## src/rtl/mux10_rr_arbiter_if.sv

```systemverilog
// Bus between the round-robin arbiter, its ten requesters, the external mux10 and the consumer.
interface mux10_rr_arbiter_if #(
  parameter int DATA_W = 16,
  parameter int N_REQ  = 10
);
  logic [N_REQ-1:0]  req;
  logic [N_REQ-1:0]  gnt;
  logic [3:0]        sel;
  logic [DATA_W-1:0] mux_y;
  logic [DATA_W-1:0] out_data;
  logic              out_valid;
  logic              out_ready;
  logic              busy;

  modport master (
    input  req, mux_y, out_ready,
    output gnt, sel, out_data, out_valid, busy
  );

  modport slave (
    output req, mux_y, out_ready,
    input  gnt, sel, out_data, out_valid, busy
  );
endinterface

```

## src/rtl/mux10_rr_arbiter.sv

```systemverilog
// Round-robin arbiter steering an external mux10 and capturing its output into a one-word register.
// Request to out_valid is 2 cycles; out_valid/out_data hold while out_ready is low, new arbitration only after acceptance.
module mux10_rr_arbiter #(
  parameter int DATA_W = 16,
  parameter int N_REQ  = 10
) (
  input  logic               clk,
  input  logic               rst,
  mux10_rr_arbiter_if.master bus
);

  typedef enum logic [1:0] {IDLE, LOAD, SEND} state_t;

  localparam logic [3:0]       LAST = 4'(N_REQ - 1);
  localparam logic [N_REQ-1:0] ONE  = {{(N_REQ-1){1'b0}}, 1'b1};

  state_t     state;
  logic [3:0] ptr;
  logic       win_found;
  logic [3:0] win_idx;

  // Rotating priority search: ptr has highest priority, wrapping past LAST back to 0.
  always_comb begin
    int         cand;
    logic [3:0] cidx;
    win_found = 1'b0;
    win_idx   = '0;
    cand      = 0;
    cidx      = '0;
    for (int k = 0; k < N_REQ; k++) begin
      cand = int'(ptr) + k;
      if (cand >= N_REQ) cand = cand - N_REQ;
      cidx = 4'(cand);
      if (!win_found && bus.req[cidx]) begin
        win_found = 1'b1;
        win_idx   = cidx;
      end
    end
  end

  always_ff @(posedge clk) begin
    if (rst) begin
      state         <= IDLE;
      ptr           <= '0;
      bus.gnt       <= '0;
      bus.sel       <= '0;
      bus.out_data  <= '0;
      bus.out_valid <= 1'b0;
      bus.busy      <= 1'b0;
    end else begin
      case (state)
        IDLE: begin
          bus.gnt <= '0;
          if (win_found) begin
            bus.gnt  <= ONE << win_idx;
            bus.sel  <= win_idx;
            ptr      <= (win_idx == LAST) ? 4'd0 : win_idx + 4'd1;
            bus.busy <= 1'b1;
            state    <= LOAD;
          end
        end
        LOAD: begin
          // sel has been stable for a full cycle, so mux_y reflects the granted input.
          bus.out_data  <= bus.mux_y;
          bus.out_valid <= 1'b1;
          state         <= SEND;
        end
        SEND: begin
          if (bus.out_ready) begin
            bus.out_valid <= 1'b0;
            bus.gnt       <= '0;
            bus.busy      <= 1'b0;
            state         <= IDLE;
          end
        end
        default: begin
          bus.out_valid <= 1'b0;
          bus.gnt       <= '0;
          bus.busy      <= 1'b0;
          state         <= IDLE;
        end
      endcase
    end
  end

endmodule

```

## src/flat_wrapper.sv

```systemverilog
// flat-port wrapper written by rule: the top's interface ports become plain ports
module mux10_rr_arbiter_flat 
#(
  parameter int DATA_W = 16,
  parameter int N_REQ  = 10
)
  (clk, rst, bus_req, bus_mux_y, bus_out_ready, bus_gnt, bus_sel, bus_out_data, bus_out_valid, bus_busy);
  mux10_rr_arbiter_if #(.DATA_W(DATA_W), .N_REQ(N_REQ)) bus_i ();
  input  logic clk;
  input  logic rst;
  input wire logic [$bits(bus_i.req)-1:0] bus_req;
  input wire logic [$bits(bus_i.mux_y)-1:0] bus_mux_y;
  input wire logic [$bits(bus_i.out_ready)-1:0] bus_out_ready;
  output wire logic [$bits(bus_i.gnt)-1:0] bus_gnt;
  output wire logic [$bits(bus_i.sel)-1:0] bus_sel;
  output wire logic [$bits(bus_i.out_data)-1:0] bus_out_data;
  output wire logic [$bits(bus_i.out_valid)-1:0] bus_out_valid;
  output wire logic [$bits(bus_i.busy)-1:0] bus_busy;
  assign bus_i.req = bus_req;
  assign bus_i.mux_y = bus_mux_y;
  assign bus_i.out_ready = bus_out_ready;
  assign bus_gnt = bus_i.gnt;
  assign bus_sel = bus_i.sel;
  assign bus_out_data = bus_i.out_data;
  assign bus_out_valid = bus_i.out_valid;
  assign bus_busy = bus_i.busy;
  mux10_rr_arbiter #(.DATA_W(DATA_W), .N_REQ(N_REQ)) u_core (.clk(clk), .rst(rst), .bus(bus_i));
endmodule
```

## config.mk

```make
export PLATFORM = asap7
export DESIGN_NAME = mux10_rr_arbiter_flat
export DESIGN_NICKNAME = d
export VERILOG_FILES = /design/src/rtl/mux10_rr_arbiter_if.sv /design/src/rtl/mux10_rr_arbiter.sv /design/src/flat_wrapper.sv
export SDC_FILE = /design/constraint.sdc
export NUM_CORES = 1
export LEC_CHECK = 0
export BUFFER_PORTS_ARGS = -buffer_cell BUFx4_ASAP7_75t_R
export CAP_MARGIN = 5
export CORE_ASPECT_RATIO = 1.5
export CORE_UTILIZATION = 30
export CORNER = BC
export CTS_CLUSTER_SIZE = 8
export DETAILED_ROUTE_END_ITERATION = 8
export PLACE_DENSITY = 0.59
export SYNTH_ARGS = -nofsm -noshare
export SYNTH_HDL_FRONTEND = slang
export SYNTH_SLANG_ARGS = --single-unit
```

## constraint.sdc

```tcl
# times in ps, capacitances in fF
create_clock -name clk -period 952 [get_ports clk]
set_input_delay 95.2 -clock clk [delete_from_list [all_inputs] [get_ports clk]]
set_output_delay 95.2 -clock clk [all_outputs]
set_load 1 [all_outputs]
```

Word-level counts from Yosys, hierarchy flattened
Cells that the tools add are included.
{"block": "totals", "register_bits": 38, "inputBits": 29, "out_inout_bits": 32, "word_cells": 140}
{"block": "op_classes", "n_addsub": 20, "order_cmp": 20, "n_eq_ne": 5, "n_shift": 1, "n_mux": 61, "bitwise": 2, "n_reduce_logical": 24}
{"cell": "$mux W4", "n": 21}
{"cell": "$lt A4 B5 Y1 const B", "n": 10}
{"cell": "$ge A5 B4 Y1 const B", "n": 9}
{"cell": "$bmux W1 S4", "n": 10}
{"cell": "$sub A4 B4 Y4 const B", "n": 10}
{"cell": "$pmux W10 S3", "n": 1}
{"cell": "$mux W1", "n": 22}
{"cell": "$add A4 B3 Y5 const B", "n": 4}
{"cell": "$mux W10", "n": 2}
{"cell": "$add A4 B2 Y5 const B", "n": 2}
{"cell": "$add A4 B4 Y5 const B", "n": 2}
{"cell": "$shl A1 B4 Y10 const A", "n": 1}
{"cell": "$logic_and A1 B1 Y1", "n": 9}
{"cell": "$logic_not A1 Y1", "n": 9}
{"cell": "$reduce_and A2 Y1", "n": 4}
{"cell": "$pmux W1 S3", "n": 2}
{"cell": "$pmux W2 S3", "n": 1}
{"cell": "$add A4 B1 Y5 const B", "n": 1}
{"cell": "$add A4 B1 Y4 const B", "n": 1}
{"cell": "$eq A4 B4 Y1 const B", "n": 1}
{"cell": "$ge A4 B4 Y1 const B", "n": 1}
{"cell": "$mux W2", "n": 2}
{"cell": "$reduce_and A3 Y1", "n": 1}
{"cell": "$eq A2 B1 Y1 const B", "n": 1}
{"cell": "5 further kinds", "n": 6}

Depth between registers and ports, before layout
Gate-level depths: netlist of run 1.
{"block": "depth", "word_depth": 35, "ltp_mapped": 15}

Least setup slack after synthesis of run 1
Ideal clock, no wire load.
{"block": "synth_path", "path_kind": "input -> register", "startpoint": "in bus_req[5]", "endpoint": "reg u_core.ptr[2]", "setup_ps": 9.3, "t_arrival_ps": 398.1, "required_ps": 942.7, "path_slack_ps": 544.6, "cell_stages": 15, "path_cell_list": "BUFx2 OR2x2 AO211x2 AO32x1 AO221x1 BUFx3 AOI221x1 AND3x1 BUFx6f AND4x1 OR5x1 AO221x1 BUFx6f OA211x2 AO221x1"}
{"block": "synth_between", "elab_chain_len": 32, "word_cells_on_any_way": 62, "classes_between": "1 x add/sub; 1 x eq/ne; 41 x mux; 19 x reduce/logical"}
{"item": "start, declared", "line_no": "flat_wrapper.sv:11", "rtl": "input wire logic [$bits(bus_i.req)-1:0] bus_req;"}
{"item": "$bmux W1 S4", "line_no": "mux10_rr_arbiter.sv:34", "rtl": "if (!win_found && bus.req[cidx]) begin"}
{"item": "$mux W1 (implied by the code)", "line_no": "mux10_rr_arbiter.sv:34"}
{"item": "$mux W1", "line_no": "mux10_rr_arbiter.sv:34"}
{"item": "$logic_not A1 Y1", "line_no": "mux10_rr_arbiter.sv:34"}
{"item": "$logic_and A1 B1 Y1", "line_no": "mux10_rr_arbiter.sv:34"}
{"item": "$mux W1", "line_no": "mux10_rr_arbiter.sv:34"}
{"item": "$logic_not A1 Y1", "line_no": "mux10_rr_arbiter.sv:34"}
{"item": "$logic_and A1 B1 Y1", "line_no": "mux10_rr_arbiter.sv:34"}
{"item": "[... 16 more ...]"}
{"item": "$logic_not A1 Y1", "line_no": "mux10_rr_arbiter.sv:34"}
{"item": "$logic_and A1 B1 Y1", "line_no": "mux10_rr_arbiter.sv:34"}
{"item": "$mux W1", "line_no": "mux10_rr_arbiter.sv:34"}
{"item": "$logic_not A1 Y1", "line_no": "mux10_rr_arbiter.sv:34"}
{"item": "$logic_and A1 B1 Y1", "line_no": "mux10_rr_arbiter.sv:34"}
{"item": "$mux W4", "line_no": "mux10_rr_arbiter.sv:34"}
{"item": "$add A4 B1 Y4 or $eq A4 B4 Y1 (tied branches)", "line_no": "mux10_rr_arbiter.sv:57", "rtl": "ptr <= (win_idx == LAST) ? 4'd0 : win_idx + 4'd1;"}
{"item": "$mux W4", "line_no": "mux10_rr_arbiter.sv:57"}
{"item": "end signal, assigned", "line_no": "mux10_rr_arbiter.sv:57"}
{"item": "end, declared", "line_no": "mux10_rr_arbiter.sv:18", "rtl": "logic [3:0] ptr;"}
Parallel ways exist; a longest one is shown, timed or not. The select of a mux whose other input is x is not followed.
A chain may end at the register's enable or synchronous reset.

Worst setup path after layout of run 1
{"block": "layout_path", "startpoint": "reg u_core.ptr[2]", "endpoint": "reg u_core.ptr[2]"}
{"block": "layout_between", "elab_chain_len": 34, "word_cells_on_any_way": 101, "classes_between": "20 x add/sub; 10 x order compare; 1 x eq/ne; 51 x mux; 19 x reduce/logical"}
{"item": "branches (longest 34 deep; another with $add A4 B1 Y5)"}
Several ways; the timed one is not identified. The select of a mux whose other input is x is not followed.

==> impl_metrics.toml, run 1 <==
[detailed_routing]
routed_wl_um = 1430
vias = 4735
drt-pass1-iter-count = 4
wl_m2_um = 515
m4_length_um = 79
route.detailed.drc = 0
wl_m3_um = 750
drt-initial-drc-count = 142
ant_nets = 0
routed_via_density = 7.38
wl_per_cell_um = 2.23

[global_routing]
grt_usage_pct = 6.81
grt_pass1_wl_um = 2190
grt_max_degree = 42
grt-ovfl-total = 0
grt_pass1_vias = 4402

[timing]
setup-violations-final = 0
relSlewSlack_pct = 32.8
fin_worst_skew_ps = 2.35
fin_ws_ps = 408
rsz0062_at_grt = "false"
holdWs_ps = 35.8
finalHoldViolCount = 0
drv_slew = 0
period_minus_slack_ps = 544
fin_tns_setup_ps = 0
fin_crit_sh_pct = 57.1
fmax_ghz = 1.84
tightest_slew_ps = 215

[clock_network]
htreeDepth = 2
hold_buffers = 0
postCtsSetupBuffers = 0
clockBufferDepth = 2
cts.sinks = 38
clockRootBuffer = "BUFx4"
clk_latency_ps = 41
cts_resized = 0
clk_pin_slew_ps = 17
cts_buffers = 5
cts_tree = "built"

[place]
dpl_cell_area_um2 = 62.8
io_buffers = 60
pre_cts_ws_ps = 413
gp_congestion = 0.598
dp.final_hpwl_um = 1110

[die]
row_count = 61
dieArea_um2 = 247
core_region_area_um2 = 183
die_x_um = 13.2
die_h_um = 18.7
top_level_ports = 61
initial_core_util_pct = 30.6

[cells_and_area]
fillCellCount = 910
syn_to_final_growth_pct = 13.4
final_area_um2 = 63.5
diodes = 0
fin_nets = 548
fin_util_pct = 34.7
final_layout_size_suffix_gt1_share_pct = 41.3

[critical_path]
cp_common_cell = "AO221x1"
path_cells = "INVx1 > OR3x2 > NAND2x2 > AO221x1 > AOI221x1 > AND3x1 > AND4x1 > OR5x1 > AO221x1 > OA211x2 > AO221x1"
endpoint_kind = "register"
arrival_ps = 586
cp_slowest_cell = "DFFHQNx1"
cp_max_fo = 35
cpPeakStageDelay_ps = 114
critical_path_class = "register to register"
cp_num_buf_inv = 1
cp_top_family = "compound AO/OA/AOI/OAI gates"
cp-start-kind = "register"
worstPathRequired_ps = 994

[logic_synthesis]
synth-seq-cells = 38
synth_top_cell_by_area = "DFFHQNx1"
seq_area_frac_synth_pct = 19.8
yosys-top-cells-area = "DFFHQNx1 (20%), AO21x1 (8.9%), OA211x2 (6.9%)"
ys.flop_type = "DFFHQNx1"
async_reset_ff_share_pct = 0
yosys.cell_types.count = 45
avgSynthCellArea_um2 = 0.116
synth_nets = 511
netlist_area_um2 = 56.0
yosysTopAreaCellShare_pct = 19.8
synth_cells = 482
synth_warnings = 1

[job]
drv_cap = 0

[pwr]
ir_drop_v = 0.00349
p_leak_nw = 39.9
power.density_nw_per_um2 = 9720

[hold_path]
min_path_type = "register to register"

[outcome]
status = "complete, no violations"
==> cell type report <==
type                       count  area [µm²]  share of cell area (%)
tap                          122        3.56                    5.60
sequential                    38        11.1                    17.4
inverter                      46        2.08                    3.28
clock buffer                   6       0.627                   0.987
multi-input combinational    367        39.8                    62.7
timing repair buffer          61        6.21                    9.78
clock inverter                 2       0.146                   0.230
==> report_power, final <==
part           internal (mW)  switching [mW]
Combinational          0.223           0.254
Clock                 0.0162          0.0208
Sequential            0.0824          0.0207
==> synth_stat cells, types with 5 or more instances <==
master and n:
AO221x1 13, OA21x2 21, AOI21x1 10, AND2x2 42, AND4x1 13, OR4x1 5, DFFHQNx1 38, OA211x2 33
AND3x1 14, OAI21x1 6, NOR2x1 19, AO211x2 8, OA22x2 6, OR2x2 15, INVx1 43, AO32x1 13
BUFx6f 7, NOR3x1 5, OR3x1 21, AO21x1 57, BUFx2 19, NAND2x1 26
==> sequential cells by signal, indices dropped and copies added (netlist names) <==
name,flops
u_core.bus.busy,1
u_core.bus.gnt,10
u_core.bus.out_data,16
u_core.bus.out_valid,1
u_core.bus.sel,4
u_core.ptr,4
u_core.state,2
==> cells by family after synthesis <==
kind of cell	synth area share [%]
buf+inv	9.16
simple gates	29.3
compound gates	39.9
xor+xnor	1.46
flops	19.8
fa+ha+maj	0.468
==> per-layer routing <==
layer  up-vias  track usage [%]  part of all wire (%)
M1        1857                -                     -
M7           -                0                     0
M2        2555             14.0                    36
M4          63            0.892                   5.5
M6           0                0                     0
M3         260             15.0                    52
M5           0             3.08                   5.8
==> layout by cell type, fill, tap and decap left out, types with 3 or more instances in the layout <==
| cell type | instances |
|---|---|
| BUFx4 | 65 |
| AO21x1 | 57 |
| INVx1 | 43 |
| AND2x2 | 42 |
| DFFHQNx1 | 38 |
| OA211x2 | 33 |
| NAND2x1 | 26 |
| OA21x2 | 21 |
| OR3x1 | 21 |
| NOR2x1 | 19 |
| OR2x2 | 15 |
| AND3x1 | 14 |
| AO221x1 | 13 |
| AND4x1 | 13 |
| AO32x1 | 13 |
| AOI21x1 | 10 |
| AO211x2 | 8 |
| OAI21x1 | 6 |
| OA22x2 | 6 |
| OR4x1 | 5 |
| NOR3x1 | 5 |
| INVx3 | 4 |
| OA31x2 | 4 |
| AOI221x1 | 4 |
| OR5x1 | 4 |
| AOI22x1 | 3 |
| AND5x1 | 3 |
==> through the flow <==
stage | power, mW | std cells
CTS | 0.615 | 642
global route | 0.639 | 642
global placement | 0.577 | 634
finish | 0.618 | 642
floorplan | 0.527 | 482
detailed placement | 0.578 | 634
==> worst paths after layout <==
kind	startpoint	endpoint	cells after the start	slack [ps]
hold reg to reg	u_core.bus.gnt[1]	u_core.bus.gnt[1]	1	36
setup reg to reg	u_core.ptr[2]	u_core.ptr[2]	11	408
hold / removal	u_core.bus.gnt[1]	u_core.bus.gnt[1]	1	36
setup / recovery	u_core.ptr[2]	u_core.ptr[2]	11	408
Note: power is estimated with default switching activity, not from simulation.
==> inputs of run 2 (changes only) <==
--- a/config.mk
+++ b/config.mk
@@ -12,7 +12,7 @@
 export CORNER = BC
 export CTS_CLUSTER_SIZE = 8
 export DETAILED_ROUTE_END_ITERATION = 8
-export PLACE_DENSITY = 0.59
+export PLACE_DENSITY = 0.61
 export SYNTH_ARGS = -nofsm -noshare
 export SYNTH_HDL_FRONTEND = slang
 export SYNTH_SLANG_ARGS = --single-unit
==> constraint.sdc (replaced) <==
# times in ps, capacitances in fF
create_clock -name clk -period 460 [get_ports clk]
set_input_delay 46 -clock clk [delete_from_list [all_inputs] [get_ports clk]]
set_output_delay 46 -clock clk [all_outputs]
set_load 1 [all_outputs]
==> run 2 against run 1 <==
Against the previous run:
- sequential share of layout area decreased by 0.27 points
- die area unchanged
- hold slack got worse by 16 ps
- cell count increased by 1.6%
- clock-buffer cell count unchanged
- combinational power increased by 120%
- global-route usage increased by 0.40 points
==> impl_metrics.toml, run 2 (same netlist as run 1, synthesis figures left out) <==
[clock_network]
clockBufferDepth = 2
htreeDepth = 2
cts_buffers = 5
postCtsSetupBuffers = 0
clk_latency_ps = 41
hold_buffers = 0
clk_pin_slew_ps = 17
cts_resized = 0
cts.sinks = 38
clockRootBuffer = "BUFx4"
cts_tree = "built"

[timing]
fin_ws_ps = 33.6
relSlewSlack_pct = 66.1
drv_slew = 0
fmax_ghz = 2.35
finalHoldViolCount = 0
period_minus_slack_ps = 426
setup-violations-final = 0
tightest_slew_ps = 108
fin_worst_skew_ps = 2.49
holdWs_ps = 19.5
fin_crit_sh_pct = 92.7
fin_tns_setup_ps = 0
rsz0062_at_grt = "false"

[cells_and_area]
layout_common_cells = "BUFx4 (65), AO21x1 (57), INVx1 (43)"
top_register = "u_core.bus.out_data"
top_regs = "u_core.bus.out_data x16, u_core.bus.gnt x10"
fin_nets = 559
fillCellCount = 885
final_layout_size_suffix_gt1_share_pct = 42.5
layout_commonest_cell = "BUFx4"
diodes = 0
syn_to_final_growth_pct = 15.2
largest_reg_flops = 16

[job]
drv_cap = 0

[detailed_routing]
routed_via_density = 7.55
route.detailed.drc = 0
ant_nets = 0
wl_per_cell_um = 2.31
drt-initial-drc-count = 119
routed_wl_um = 1510
vias = 4921
drt-pass1-iter-count = 4

[critical_path]
reg2reg_setup_slack_ps = 34
crit_path_start = "u_core.ptr[3]"
endpoint_kind = "register"
critical_path_class = "register to register"
r2r_cells = 12
cp_max_fo = 16
cp-endpoint = "u_core.ptr[2]"
worstPathRequired_ps = 501
cp-start-kind = "register"
reg2reg_from = "u_core.ptr[3]"
rr_endpoint = "u_core.ptr[2]"
arrival_ps = 467

[place]
pre_cts_ws_ps = 36.6
dp.final_hpwl_um = 1200
gp_congestion = 0.613
io_buffers = 60

[die]
row_count = 61
initial_core_util_pct = 30.6
die_x_um = 13.2
core_region_area_um2 = 183
die_h_um = 18.7
dieArea_um2 = 247
top_level_ports = 61

[pwr]
power.switching_mw = 0.625
ir_drop_v = 0.00528
intPower_mw = 0.668
pwr-share-seq_pct = 14.6
power_frac_comb_pct = 79.7
swShare_pct = 48.3
clock_power_share_pct = 5.7
p_leak_nw = 41.2
power.density_nw_per_um2 = 20000

[global_routing]
grt-ovfl-total = 0
grt_max_degree = 34
grt_pass1_wl_um = 2320
grt_pass1_vias = 4485
grt_usage_pct = 7.21

[outcome]
status = "complete, no violations"

[hold_path]
min_path_type = "primary input to register"
-- run 2: area by class of cell --
cell class / count / area (µm²) / share of cell area [%]
clock inverter: 1 / 0.0729 / 0.113
sequential: 38 / 11.1 / 17.2
clock buffer: 6 / 0.627 / 0.972
inverter: 46 / 2.08 / 3.23
timing repair buffer: 72 / 7.29 / 11.3
multi-input combinational: 367 / 39.8 / 61.7
tap: 122 / 3.56 / 5.51
-- run 2: critical path, cell delays in order (launching register included) --
cell      delay [ps]
DFFHQNx1          66
BUFx6f            27
XOR2x2            32
OR3x1             13
OA31x2            21
AO221x1           32
AOI221x1          41
AND3x1            36
AND4x1            20
OR5x1             32
AO221x1           38
OA211x2           37
AO221x1           22
-- run 2: how the worst min path moves through the flow --
stage	startpoint	endpoint	slack (ps)	cells after the start
after global placement	u_core.bus.gnt[0]	u_core.bus.gnt[0]	36	1
after CTS	rst	u_core.bus.out_valid	19	2
after floorplan	u_core.bus.gnt[0]	u_core.bus.gnt[0]	34	1
after global routing	rst	u_core.bus.out_valid	18	2
final	rst	u_core.ptr[0]	20	2
after detailed placement	u_core.bus.gnt[0]	u_core.bus.gnt[0]	36	1
-- run 2: through the flow --
stage	std cells	total power [mW]	area [µm²]	util (%)
CTS	652	1.29	64.5	35.2
global placement	645	1.21	63.8	34.8
global route	652	1.34	64.5	35.2
floorplan	482	1.09	56.0	-
finish	652	1.29	64.5	35.2
detailed placement	645	1.21	63.8	34.8
-- run 2: power by group through the flow --
stage / combinational (mW) / clock, mW / sequential (mW)
after detailed placement: 1.02 / 0 / 0.193
after global placement: 1.02 / 0 / 0.193
final: 1.03 / 0.0741 / 0.188
after CTS: 1.02 / 0.0750 / 0.189
after global routing: 1.07 / 0.0786 / 0.190
after floorplan: 0.902 / 0 / 0.188
-- run 2: metal layers --
metal  track usage (%)  wire length [µm]  vias up
M1                   -                 -     1879
M3                16.8               818      333
M6                   0                 0        0
M5                2.40                66        0
M7                   0                 0        -
M4               0.797                96       56
M2                14.6               524     2653
